[config.mk]
export PLATFORM = ihp-sg13g2
export DESIGN_NAME = display_scanner
export DESIGN_NICKNAME = d
export VERILOG_FILES = /design/src/rtl/display_scanner_pkg.sv /design/src/rtl/display_scanner_bin2bcd_seq.sv /design/src/rtl/display_scanner.sv
export SDC_FILE = /design/constraint.sdc
export NUM_CORES = 1
export LEC_CHECK = 0
export BUFFER_PORTS_ARGS = -buffer_cell sg13g2_buf_2
export CELL_PAD_IN_SITES_DETAIL_PLACEMENT = 1
export CELL_PAD_IN_SITES_GLOBAL_PLACEMENT = 1
export CORE_MARGIN = 20
export CORE_UTILIZATION = 44
export CTS_BUF_LIST = sg13g2_buf_4 sg13g2_buf_8 sg13g2_buf_16
export DETAILED_ROUTE_END_ITERATION = 6
export PLACE_DENSITY = 0.79
export SLEW_MARGIN = 20
export SYNTH_ARGS = -nofsm -noshare
export SYNTH_HDL_FRONTEND = slang
export SYNTH_SLANG_ARGS = --single-unit
[constraint.sdc]
create_clock -name clk -period 1.9 [get_ports clk]
set_input_delay 0.285 -clock clk [delete_from_list [all_inputs] [get_ports clk]]
set_output_delay 0.285 -clock clk [all_outputs]
set_load 0.005 [all_outputs]
[src/rtl/display_scanner_pkg.sv]
`default_nettype none
// ============================================================================
//  Module      : display_scanner_pkg
//  Description : Shared types and constants for the multiplexed BCD display
//                scanner and its sequential binary-to-BCD converter.
//  Revision    : 1.0 - initial release
// ============================================================================
package display_scanner_pkg;

  localparam int NUM_DIGITS = 4;
  localparam int BIN_W      = 14;
  localparam int BCD_W      = 16;

  localparam logic [BIN_W-1:0] MAX_VALUE   = 14'd9999;
  localparam logic [3:0]       GROUNDS_OFF = 4'b1111;

  typedef enum logic [1:0] {
    IDLE    = 2'd0,
    CONVERT = 2'd1,
    UPDATE  = 2'd2
  } state_t;

endpackage : display_scanner_pkg
`default_nettype wire

[src/rtl/display_scanner_bin2bcd_seq.sv]
`default_nettype none
// ============================================================================
//  Module      : bin2bcd_seq
//  Description : Sequential double-dabble converter. Saturates the input to
//                9999, runs 14 add-3/shift cycles and publishes the packed
//                BCD result, which holds its old value while converting.
//  Revision    : 1.0 - initial release
// ============================================================================
module bin2bcd_seq
  import display_scanner_pkg::*;
(
  input  logic             clk,
  input  logic             reset,
  input  logic [BIN_W-1:0] value_in,
  input  logic             load,
  output logic             busy,
  output logic             overflow,
  output logic [BCD_W-1:0] result
);

  state_t           state;
  logic [BCD_W-1:0] bcd;
  logic [BIN_W-1:0] bin;
  logic [3:0]       shift_cnt;
  logic [BCD_W-1:0] bcd_adj;
  logic             too_big;
  logic [BIN_W-1:0] sat_value;

  assign too_big   = (value_in > MAX_VALUE);
  assign sat_value = too_big ? MAX_VALUE : value_in;

  // Per-nibble add-3 correction applied ahead of every shift
  generate
    for (genvar g = 0; g < NUM_DIGITS; g++) begin : g_adj
      assign bcd_adj[4*g +: 4] = (bcd[4*g +: 4] >= 4'd5) ? (bcd[4*g +: 4] + 4'd3)
                                                          : bcd[4*g +: 4];
    end
  endgenerate

  // Conversion FSM and datapath; result only changes in UPDATE so the display never tears
  always_ff @(posedge clk or posedge reset) begin
    if (reset) begin
      state     <= IDLE;
      busy      <= 1'b0;
      overflow  <= 1'b0;
      bcd       <= '0;
      bin       <= '0;
      shift_cnt <= '0;
      result    <= '0;
    end else begin
      case (state)
        IDLE: begin
          if (load) begin
            bin       <= sat_value;
            bcd       <= '0;
            overflow  <= too_big;
            busy      <= 1'b1;
            shift_cnt <= '0;
            state     <= CONVERT;
          end
        end
        CONVERT: begin
          {bcd, bin} <= {bcd_adj, bin} << 1;
          shift_cnt  <= shift_cnt + 4'd1;
          if (shift_cnt == 4'(BIN_W - 1)) begin
            state <= UPDATE;
          end
        end
        UPDATE: begin
          result <= bcd;
          busy   <= 1'b0;
          state  <= IDLE;
        end
        default: begin
          busy  <= 1'b0;
          state <= IDLE;
        end
      endcase
    end
  end

endmodule : bin2bcd_seq
`default_nettype wire

[src/rtl/display_scanner.sv]
`default_nettype none
// ============================================================================
//  Module      : display_scanner
//  Description : Converts a 14-bit value to four BCD digits and scans them
//                onto a shared nibble bus with active-low digit grounds and
//                optional leading-zero blanking.
//  Revision    : 1.0 - initial release
// ============================================================================
module display_scanner
  import display_scanner_pkg::*;
#(
  parameter int REFRESH_DIV   = 50000,
  parameter int BLANK_LEADING = 1
)
(
  input  logic             clk,
  input  logic             reset,
  input  logic [BIN_W-1:0] value_in,
  input  logic             load,
  output logic             busy,
  output logic             overflow,
  output logic [3:0]       digit_out,
  output logic [3:0]       grounds
);

  localparam int PRE_W = $clog2(REFRESH_DIV);

  logic [BCD_W-1:0]      display;
  logic [PRE_W-1:0]      prescaler;
  logic [1:0]            index;
  logic [NUM_DIGITS-1:0] blank;
  logic [3:0]            nibble [NUM_DIGITS];

  bin2bcd_seq u_conv (
    .clk      (clk),
    .reset    (reset),
    .value_in (value_in),
    .load     (load),
    .busy     (busy),
    .overflow (overflow),
    .result   (display)
  );

  // Ones digit is never blanked so a zero value still lights a single "0"
  assign blank[0] = 1'b0;

  generate
    for (genvar g = 0; g < NUM_DIGITS; g++) begin : g_nibble
      assign nibble[g] = display[4*g +: 4];
    end
    for (genvar g = 1; g < NUM_DIGITS; g++) begin : g_blank
      assign blank[g] = (BLANK_LEADING != 0) && (display[BCD_W-1:4*g] == '0);
    end
  endgenerate

  // Free-running refresh prescaler stepping the digit index on each wrap
  always_ff @(posedge clk or posedge reset) begin
    if (reset) begin
      prescaler <= '0;
      index     <= 2'd0;
    end else if (prescaler == PRE_W'(REFRESH_DIV - 1)) begin
      prescaler <= '0;
      index     <= index + 2'd1;
    end else begin
      prescaler <= prescaler + PRE_W'(1);
    end
  end

  // Registered digit bus and grounds for the currently selected digit
  always_ff @(posedge clk or posedge reset) begin
    if (reset) begin
      digit_out <= 4'h0;
      grounds   <= GROUNDS_OFF;
    end else begin
      digit_out <= nibble[index];
      grounds   <= blank[index] ? GROUNDS_OFF : ~(4'b0001 << index);
    end
  end

endmodule : display_scanner
`default_nettype wire

==> impl_metrics.json, run 1 <==
{
  "min_path_type": "input pin to register",
  "cp_slowest_stage_delay_ns": 0.25,
  "via_per_inst": 6.42,
  "finalMaxSlewViolations": 0,
  "min_period_over_period_pct": 63.6,
  "power.density_nw_per_um2": 751,
  "stdcell_area_um2": 7860,
  "first_pass_iters": 4,
  "hold_viol": 0,
  "violations": "fanout limit",
  "cpLargestDelayFamily": "simple AND/OR/NAND/NOR gates",
  "cp-end-kind": "register",
  "multiInputGateArea_um2": 2390,
  "drv_fanout": 1,
  "pre_cts_ws_ns": 0.650,
  "fp.dieH_um": 163,
  "fin_cells": 416,
  "area.growth.synth_to_final_pct": 17.7,
  "finalWorstSetupSlack_ns": 0.692,
  "fin_nets": 435,
  "routedWlPerCell_um": 26.3,
  "grt_pass1_wl_um": 17900,
  "outcome": "complete, but fails checks",
  "cts_tree": "done",
  "drcViolationCount": 0,
  "ctsHtreeMaxLevel": 4,
  "gp_congestion": 0.515,
  "num_vias": 2671,
  "ctsResizeCount": 0,
  "worstPathArrival_ns": 1.54,
  "path_buf_inv": 1,
  "clock.fmax_ghz": 0.828,
  "boundaryPins": 27,
  "ys_ff_latch": 80,
  "drive_above_1_share_pct": 11.8,
  "clkTransAtPathRegs_ns": 0.03,
  "total_power_mw": 5.91,
  "hold_slack_ns": 0.0222,
  "final_util_pct": 54.6,
  "regArea_um2": 3920,
  "grt_overflow": 0,
  "synth_top_flop_cell": "dfrbpq_1",
  "clock-skew-final_ns": 0.00456,
  "grt_usage_pct": 5.95,
  "antenna_left": 0,
  "dpl_cell_area_um2": 6960,
  "first_iter_violations": 106,
  "setup_tns_ns": 0,
  "cp_max_fo": 6,
  "antenna_found_initial": 0,
  "yosysTopAreaCellShare_pct": 58.7,
  "irDropWorstVdd_mv": 6.84,
  "fill_cells": 892,
  "grt_pass1_vias": 2880,
  "synth_fp_nets": 369,
  "tapCellCount": 0,
  "power_leakage_nw": 424,
  "finalSetupViolations": 0,
  "cts.sinks": 80,
  "crit_slowest_cell": "dfrbpq_1",
  "clkLatencyLatePin_ns": 0.46,
  "synth_compound_area_share_pct": 10.1,
  "initial_core_util_pct": 46.4,
  "start_kind": "register",
  "fin_crit_ns": 1.21,
  "synthMuxAreaShare_pct": 6.36,
  "cts_root_buf": "buf_4",
  "synthSimpleGateAreaFrac_pct": 14.8,
  "numCtsBuffers": 17,
  "num_rows": 31,
  "netlist_instances": 352,
  "dieArea_um2": 26600,
  "crit_type": "register to register",
  "worstMarginPinSlew_ns": 0.329,
  "synth_comb_area_leader": "simple AND/OR/NAND/NOR gates",
  "rsz0062_at_grt": "no",
  "clockBufferDepth": 2,
  "grt_max_degree": 17,
  "syn_area_per_cell_um2": 19.0,
  "yosysWarningCount": 1,
  "cp_cell_sequence": "nand4_1, buf_1, nor4_2, nand3_1, xnor2_1",
  "relSlewSlack_pct": 86.9,
  "core_area_um2": 14400,
  "die_x_um": 163,
  "yosysTopAreaCell": "dfrbpq_1",
  "dp_cells": 389,
  "synth_area_leaders": "dfrbpq_1 59%, a22oi_1 4.2%, mux2_1 4.1%, xnor2_1 3.7%, inv_1 3.5%",
  "syn-cell-area_um2": 6680,
  "required_ns": 2.23,
  "antenna_cells": 0,
  "synth_xor_area_share_pct": 4.57,
  "seq_area_frac_synth_pct": 58.7,
  "maxCapViolCount": 0,
  "ys_types": 32,
  "port_buffers": 26,
  "dpl.hpwl_um": 7850,
  "routed_wl_um": 10900
}
[final timing paths]
path | startpoint | endpoint | slack, ns | cells after the start
min reg2reg | index[0] | grounds[0] | 0.25 | 1
min in group asynchronous | reset | u_conv.bcd[7] | 0.28 | 3
max | prescaler[0] | index[1] | 0.69 | 5
min | value_in[9] | u_conv.bin[9] | 0.02 | 3
max in group asynchronous | reset | u_conv.result[14] | 1.22 | 5
max reg2reg | prescaler[0] | index[1] | 0.69 | 5
[Yosys cell counts (2+ instances only)]
| cell | n |
|---|---|
| nor3_1 | 10 |
| or2_1 | 8 |
| a21oi_1 | 4 |
| nor4_2 | 2 |
| and2_1 | 2 |
| nor4_1 | 7 |
| nand2b_1 | 5 |
| buf_2 | 6 |
| inv_1 | 43 |
| nor2b_1 | 4 |
| nand4_1 | 4 |
| xor2_1 | 4 |
| buf_1 | 6 |
| nor2_1 | 24 |
| mux4_1 | 4 |
| nand3_1 | 11 |
| a21o_1 | 2 |
| o21ai_1 | 25 |
| a221oi_1 | 6 |
| nand2_1 | 28 |
| and4_1 | 2 |
| mux2_1 | 15 |
| dfrbpq_1 | 80 |
| a22oi_1 | 26 |
| xnor2_1 | 17 |
[logic make-up (layout without fill, tap and decap cells)]
group	after synthesis	after routing
multiplexers	19	19
flip-flops	80	80
AND/OR/NAND/NOR	111	111
AO/OA/AOI/OAI	64	64
XOR/XNOR	21	21
buffers and inverters	57	121
[layout make-up]
cell class,count,share of cell area (%)
Sequential cell,80,49.8
Multi-Input combinational cell,215,30.4
Timing Repair Buffer,61,7.39
Clock buffer,17,9.42
Inverter,43,2.98
[metal layers]
layer / track usage [%] / vias up / wire length (um)
Metal1: - / 1415 / -
Metal2: 15.7 / 1209 / 5970
Metal3: 8.88 / 47 / 4680
Metal4: 0.0689 / 0 / 292
Metal5: 0 / - / 0
[tightest hold or removal path, delay by kind of cell]
kind,cells,cell delay (ns)
buf+inv,2,0.09
compound gates,1,0.06
[repair_timing]
| action | in CTS | in global routing |
|---|---|---|
| hold buffers | 8 | 2 |
| endpoints found under the setup margin | 0 | 0 |
| endpoints found under the hold margin | 8 | 2 |
| setup buffers | 0 | 0 |
[power by group]
group          switching [mW]  internal (mW)
Clock                   0.513           1.29
Sequential              0.283           2.95
Combinational           0.456          0.422
[layout by cell type, fill, tap and decap left out, types with 4 or more instances in the layout]
cell           instances
buf_2                 26
mux2_1                15
buf_16                16
nor4_1                 7
nand3_1               11
nand4_1                4
nand2_1               28
inv_1                 43
mux4_1                 4
dfrbpq_1              80
xnor2_1               17
xor2_1                 4
nor3_1                10
o21ai_1               25
nor2_1                24
nand2b_1               5
or2_1                  8
buf_1                 25
a221oi_1               6
nor2b_1                4
a22oi_1               26
a21oi_1                4
dlygate4sd3_1         10
[state kept, by name, summed over array words and instances, names as in the netlist]
signal / count
u_conv.state: 2
u_conv.bcd: 16
prescaler: 16
u_conv.result: 16
u_conv.shift_cnt: 4
u_conv.overflow: 1
u_conv.busy: 1
u_conv.bin: 14
digit_out: 4
grounds: 4
index: 2
No activity file was read; power rests on OpenSTA's default activity.
==> inputs of run 2 (changes only) <==
Clock period 1.9 ns to 1 ns, I/O delays scaled along.
==> run 2 against run 1 <==
- the flow finishes with violations (fanout limit, setup timing)
- fmax rose by 11%
- global-route usage rose by 0.51 points
- critical path depth fell by 1
- combinational power rose by 110%
- critical path type unchanged
- largest power group unchanged
- highest routed layer unchanged
==> impl_metrics.json, run 2 (synthesis gave the netlist of run 1 again) <==
{
  "outcome": "complete, but fails checks",
  "violations": "fanout limit, setup timing",
  "layout_common_cells": "76 x dfrbpq_1, 42 x inv_1, 39 x buf_2, 36 x buf_1, 27 x nand2_1",
  "die_x_um": 163,
  "min_path_type": "input pin to register",
  "wl_metal2_um": 7080,
  "crit_start": "prescaler[6]",
  "r2r_start": "prescaler[6]",
  "initial_core_util_pct": 46.4,
  "path_buf_inv": 1,
  "cp-end-kind": "register",
  "ctsHtreeMaxLevel": 4,
  "core_area_um2": 14400,
  "power.density_nw_per_um2": 1350,
  "grt_pass1_wl_um": 19600,
  "reg2reg_to": "prescaler[13]",
  "cp_max_fo": 4,
  "finalWorstSetupSlack_ns": -0.0913,
  "final_util_pct": 58.6,
  "tapCellCount": 0,
  "antenna_found_initial": 0,
  "min_period_over_period_pct": 109,
  "finalMaxSlewViolations": 0,
  "clkTransAtPathRegs_ns": 0.04,
  "dieArea_um2": 26600,
  "hold_start": "value_in[7]",
  "cp_cell_sequence": "nand3_1, buf_1, nor4_1, xor2_1",
  "cts_tree": "done",
  "drive_above_1_share_pct": 18.3,
  "area.growth.synth_to_final_pct": 26.4,
  "port_buffers": 26,
  "first_iter_violations": 126,
  "num_vias": 2877,
  "grt_pass1_vias": 3074,
  "antenna_cells": 0,
  "cts_root_buf": "buf_4",
  "cp_slowest_stage_delay_ns": 0.23,
  "routed_wl_um": 12200,
  "via_per_inst": 6.28,
  "irDropWorstVdd_mv": 13.3,
  "min_to": "u_conv.bin[7]",
  "rsz0062_at_grt": "yes",
  "r2r_slack_ns": -0.09,
  "wl_metal3_um": 4880,
  "maxCapViolCount": 0,
  "clkLatencyLatePin_ns": 0.46,
  "start_kind": "register",
  "clock-skew-final_ns": 0.00549,
  "required_ns": 1.32,
  "first_pass_iters": 4,
  "hold_viol": 0,
  "drv_fanout": 1,
  "dp_cells": 415,
  "power_leakage_nw": 392,
  "antenna_left": 0,
  "dpl_cell_area_um2": 7290,
  "hold_slack_ns": 0.253,
  "metal4_length_um": 229,
  "cts.sinks": 80,
  "grt_overflow": 0,
  "cpLargestDelayFamily": "simple AND/OR/NAND/NOR gates",
  "worstMarginPinSlew_ns": 0.331,
  "reg_top3": "prescaler x16, u_conv.bcd x16, u_conv.result x16",
  "crit_slowest_cell": "dfrbpq_1",
  "fin_crit_ns": 1.09,
  "whs_path_depth": 4,
  "finalSetupViolations": 2,
  "clockBufferDepth": 2,
  "crit_type": "register to register",
  "dpl.hpwl_um": 8170,
  "numCtsBuffers": 17,
  "num_rows": 31,
  "grt_usage_pct": 6.46,
  "boundaryPins": 27,
  "relSlewSlack_pct": 86.8,
  "worstPathArrival_ns": 1.41,
  "fin_nets": 477,
  "final_common_cell": "dfrbpq_1",
  "routedWlPerCell_um": 26.6,
  "fin_cells": 458,
  "grt_max_degree": 17,
  "reg2reg_depth": 4,
  "fp.dieH_um": 163,
  "clock.fmax_ghz": 0.916,
  "drcViolationCount": 0,
  "gp_congestion": 0.503,
  "stdcell_area_um2": 8440
}
-- run 2: report_power, final --
| part | switching (mW) | total, mW | internal [mW] |
|---|---|---|---|
| clock network | 0.999 | 3.44 | 2.44 |
| registers | 0.532 | 6.14 | 5.61 |
| logic | 0.906 | 1.83 | 0.928 |
-- run 2: metrics by stage --
stage	power (mW)	setup TNS, ns	worst slack (ns)
finish	11.4	-0.100	-0.0913
global route	11.9	-0.327	-0.148
CTS	11.4	0	0.00125
detailed placement	7.93	-0.503	-0.0973
global placement	7.80	0	0.0221
floorplan	7.24	0	0.0903
-- run 2: timing repair --
action	CTS	global route
pin swaps	0	13
gates cloned	0	0
resized for setup	1	15
endpoints found under the setup margin	9	33
hold endpoints to repair	19	0
hold buffers	16	0
setup buffers	1	9
-- run 2: routing by layer --
layer	GRT usage, %	vias to the layer above	part of all wire (%)
Metal5	0	-	0
Metal4	0	0	1.9
Metal3	9.17	58	40
Metal2	17.7	1321	58
Metal1	-	1498	-
-- run 2: final cells by class --
type,instances,area (um2)
sequential,80,3930
clock buffer,17,740
inverter,43,240
fill,874,5960
timing repair buffer,103,1120
multi-input combinational,215,2410
-- run 2: how the worst max path moves through the flow --
stage	cells after the start	slack, ns	to
finish	4	-0.09	prescaler[13]
global placement	5	0.02	u_conv.bin[1]
detailed placement	4	-0.1	u_conv.result[5]
CTS	5	0.001	prescaler[14]
floorplan	5	0.09	index[1]
global route	4	-0.15	prescaler[13]
-- run 2: worst reg2reg max path, stage delays in order (launching register included) --
cell and delay, ns:
dfrbpq_1 0.23, nand3_1 0.20, buf_1 0.14, nor4_1 0.22, xor2_1 0.17
==> inputs of run 3 (changes only) <==
Settings changed: BUFFER_PORTS_ARGS -buffer_cell sg13g2_buf_2 to -buffer_cell sg13g2_buf_1.
==> run 3 against run 2 <==
- the flow finishes with violations (fanout limit)
- clock-buffer cell count unchanged
- critical path depth unchanged
- fmax increased by 13%
- critical path type unchanged
- highest routed layer unchanged
==> impl_metrics.json, run 3 (synthesis gave the netlist of run 1 again) <==
{
  "boundaryPins": 27,
  "first_iter_violations": 162,
  "clock-skew-final_ns": 0.00555,
  "required_ns": 1.34,
  "reg2reg_depth": 4,
  "final_util_pct": 57.5,
  "cts_root_buf": "buf_4",
  "routedWlPerCell_um": 27.1,
  "reg_top3": "prescaler x16, u_conv.bcd x16, u_conv.result x16",
  "dpl.hpwl_um": 8290,
  "cts.sinks": 80,
  "cp-end-kind": "register",
  "dieArea_um2": 26600,
  "antenna_cells": 0,
  "clockBufferDepth": 2,
  "crit_type": "register to register",
  "clkTransAtPathRegs_ns": 0.04,
  "worstPathArrival_ns": 1.31,
  "drcViolationCount": 0,
  "power.density_nw_per_um2": 1380,
  "gp_congestion": 0.506,
  "fin_crit_ns": 0.965,
  "start_kind": "register",
  "grt_max_degree": 17,
  "area.growth.synth_to_final_pct": 23.9,
  "via_per_inst": 6.23,
  "power_leakage_nw": 398,
  "outcome": "complete, but fails checks",
  "grt_usage_pct": 6.62,
  "grt_pass1_vias": 2985,
  "die_x_um": 163,
  "clkLatencyLatePin_ns": 0.46,
  "fill_cells": 886,
  "cp_max_fo": 5,
  "clock.fmax_ghz": 1.04,
  "drv_fanout": 1,
  "core_area_um2": 14400,
  "first_pass_iters": 4,
  "numCtsBuffers": 17,
  "num_vias": 2848,
  "drive_above_1_share_pct": 9.63,
  "num_rows": 31,
  "wl_metal2_um": 7530,
  "min_period_over_period_pct": 96.5,
  "ctsHtreeMaxLevel": 4,
  "whs_path_depth": 4,
  "grt_overflow": 0,
  "min_path_type": "input pin to register",
  "fp.dieH_um": 163,
  "maxCapViolCount": 0,
  "antenna_left": 0,
  "wl_metal3_um": 4660,
  "port_buffers": 26,
  "violations": "fanout limit",
  "final_common_cell": "dfrbpq_1",
  "r2r_slack_ns": 0.03,
  "layout_common_cells": "77 x dfrbpq_1, 72 x buf_1, 42 x inv_1, 28 x nand2_1, 26 x a22oi_1",
  "initial_core_util_pct": 46.4,
  "relSlewSlack_pct": 86.8,
  "cts_tree": "done",
  "worstMarginPinSlew_ns": 0.331,
  "routed_wl_um": 12400,
  "irDropWorstVdd_mv": 21.0,
  "tapCellCount": 0,
  "grt_pass1_wl_um": 19900,
  "finalSetupViolations": 0,
  "rsz0062_at_grt": "yes",
  "antenna_found_initial": 0,
  "finalMaxSlewViolations": 0,
  "metal4_length_um": 201,
  "setup_tns_ns": 0,
  "fin_nets": 476,
  "hold_slack_ns": 0.251,
  "hold_viol": 0
}
## run 3: timing repair
action,4_1_cts,5_1_grt
hold buffers,16,0
setup buffers,0,7
endpoints found under the setup margin,1,26
pin swaps,0,7
gates cloned,0,0
hold endpoints to repair,17,0
resized for setup,1,8
## run 3: area by class of cell
class | instances | area, um2 | share of cell area (%)
clock buffers | 17 | 740 | 8.95
inverters | 43 | 240 | 2.89
multi-input cells | 215 | 2400 | 29.0
flip-flops and latches | 80 | 3920 | 47.4
repair buffers | 102 | 969 | 11.7
## run 3: metrics by stage
step                instance area [um2]  std cells  setup WS (ns)  total power [mW]
floorplan                          6680        352         0.0903              7.24
global placement                   7200        417         0.0178              7.76
detailed placement                 7200        417        -0.0188              7.89
CTS                                8200        450        0.00441              11.5
global route                       8270        457        -0.0227              11.9
finish                             8270        457         0.0350              11.4
## run 3: layer usage
layer / share of wire, % / track usage, % / vias up
Metal3: 38 / 8.72 / 45
Metal2: 61 / 19.0 / 1312
Metal4: 1.6 / 0 / 0
Metal5: 0 / 0 / -
Metal1: - / - / 1491
## run 3: worst paths after layout
| path | to | from |
|---|---|---|
| min in group asynchronous | u_conv.result[0] | reset |
| worst min register to register | u_conv.busy | u_conv.busy |
| worst max register to register | prescaler[15] | prescaler[5] |
| max in group asynchronous | u_conv.bin[4] | reset |
| worst max-delay path | prescaler[15] | prescaler[5] |
| worst min-delay path | u_conv.bin[7] | value_in[7] |
## run 3: critical path: stages (launching register included)
cell	delay, ns
dfrbpq_1	0.23
nand3_1	0.22
nor4_1	0.23
xnor2_1	0.13
nor2_1	0.05
## run 3: power breakdown
group | internal [mW] | switching (mW)
Combinational | 0.874 | 0.925
Clock | 2.44 | 1.01
Sequential | 5.61 | 0.561
Total | 8.92 | 2.49
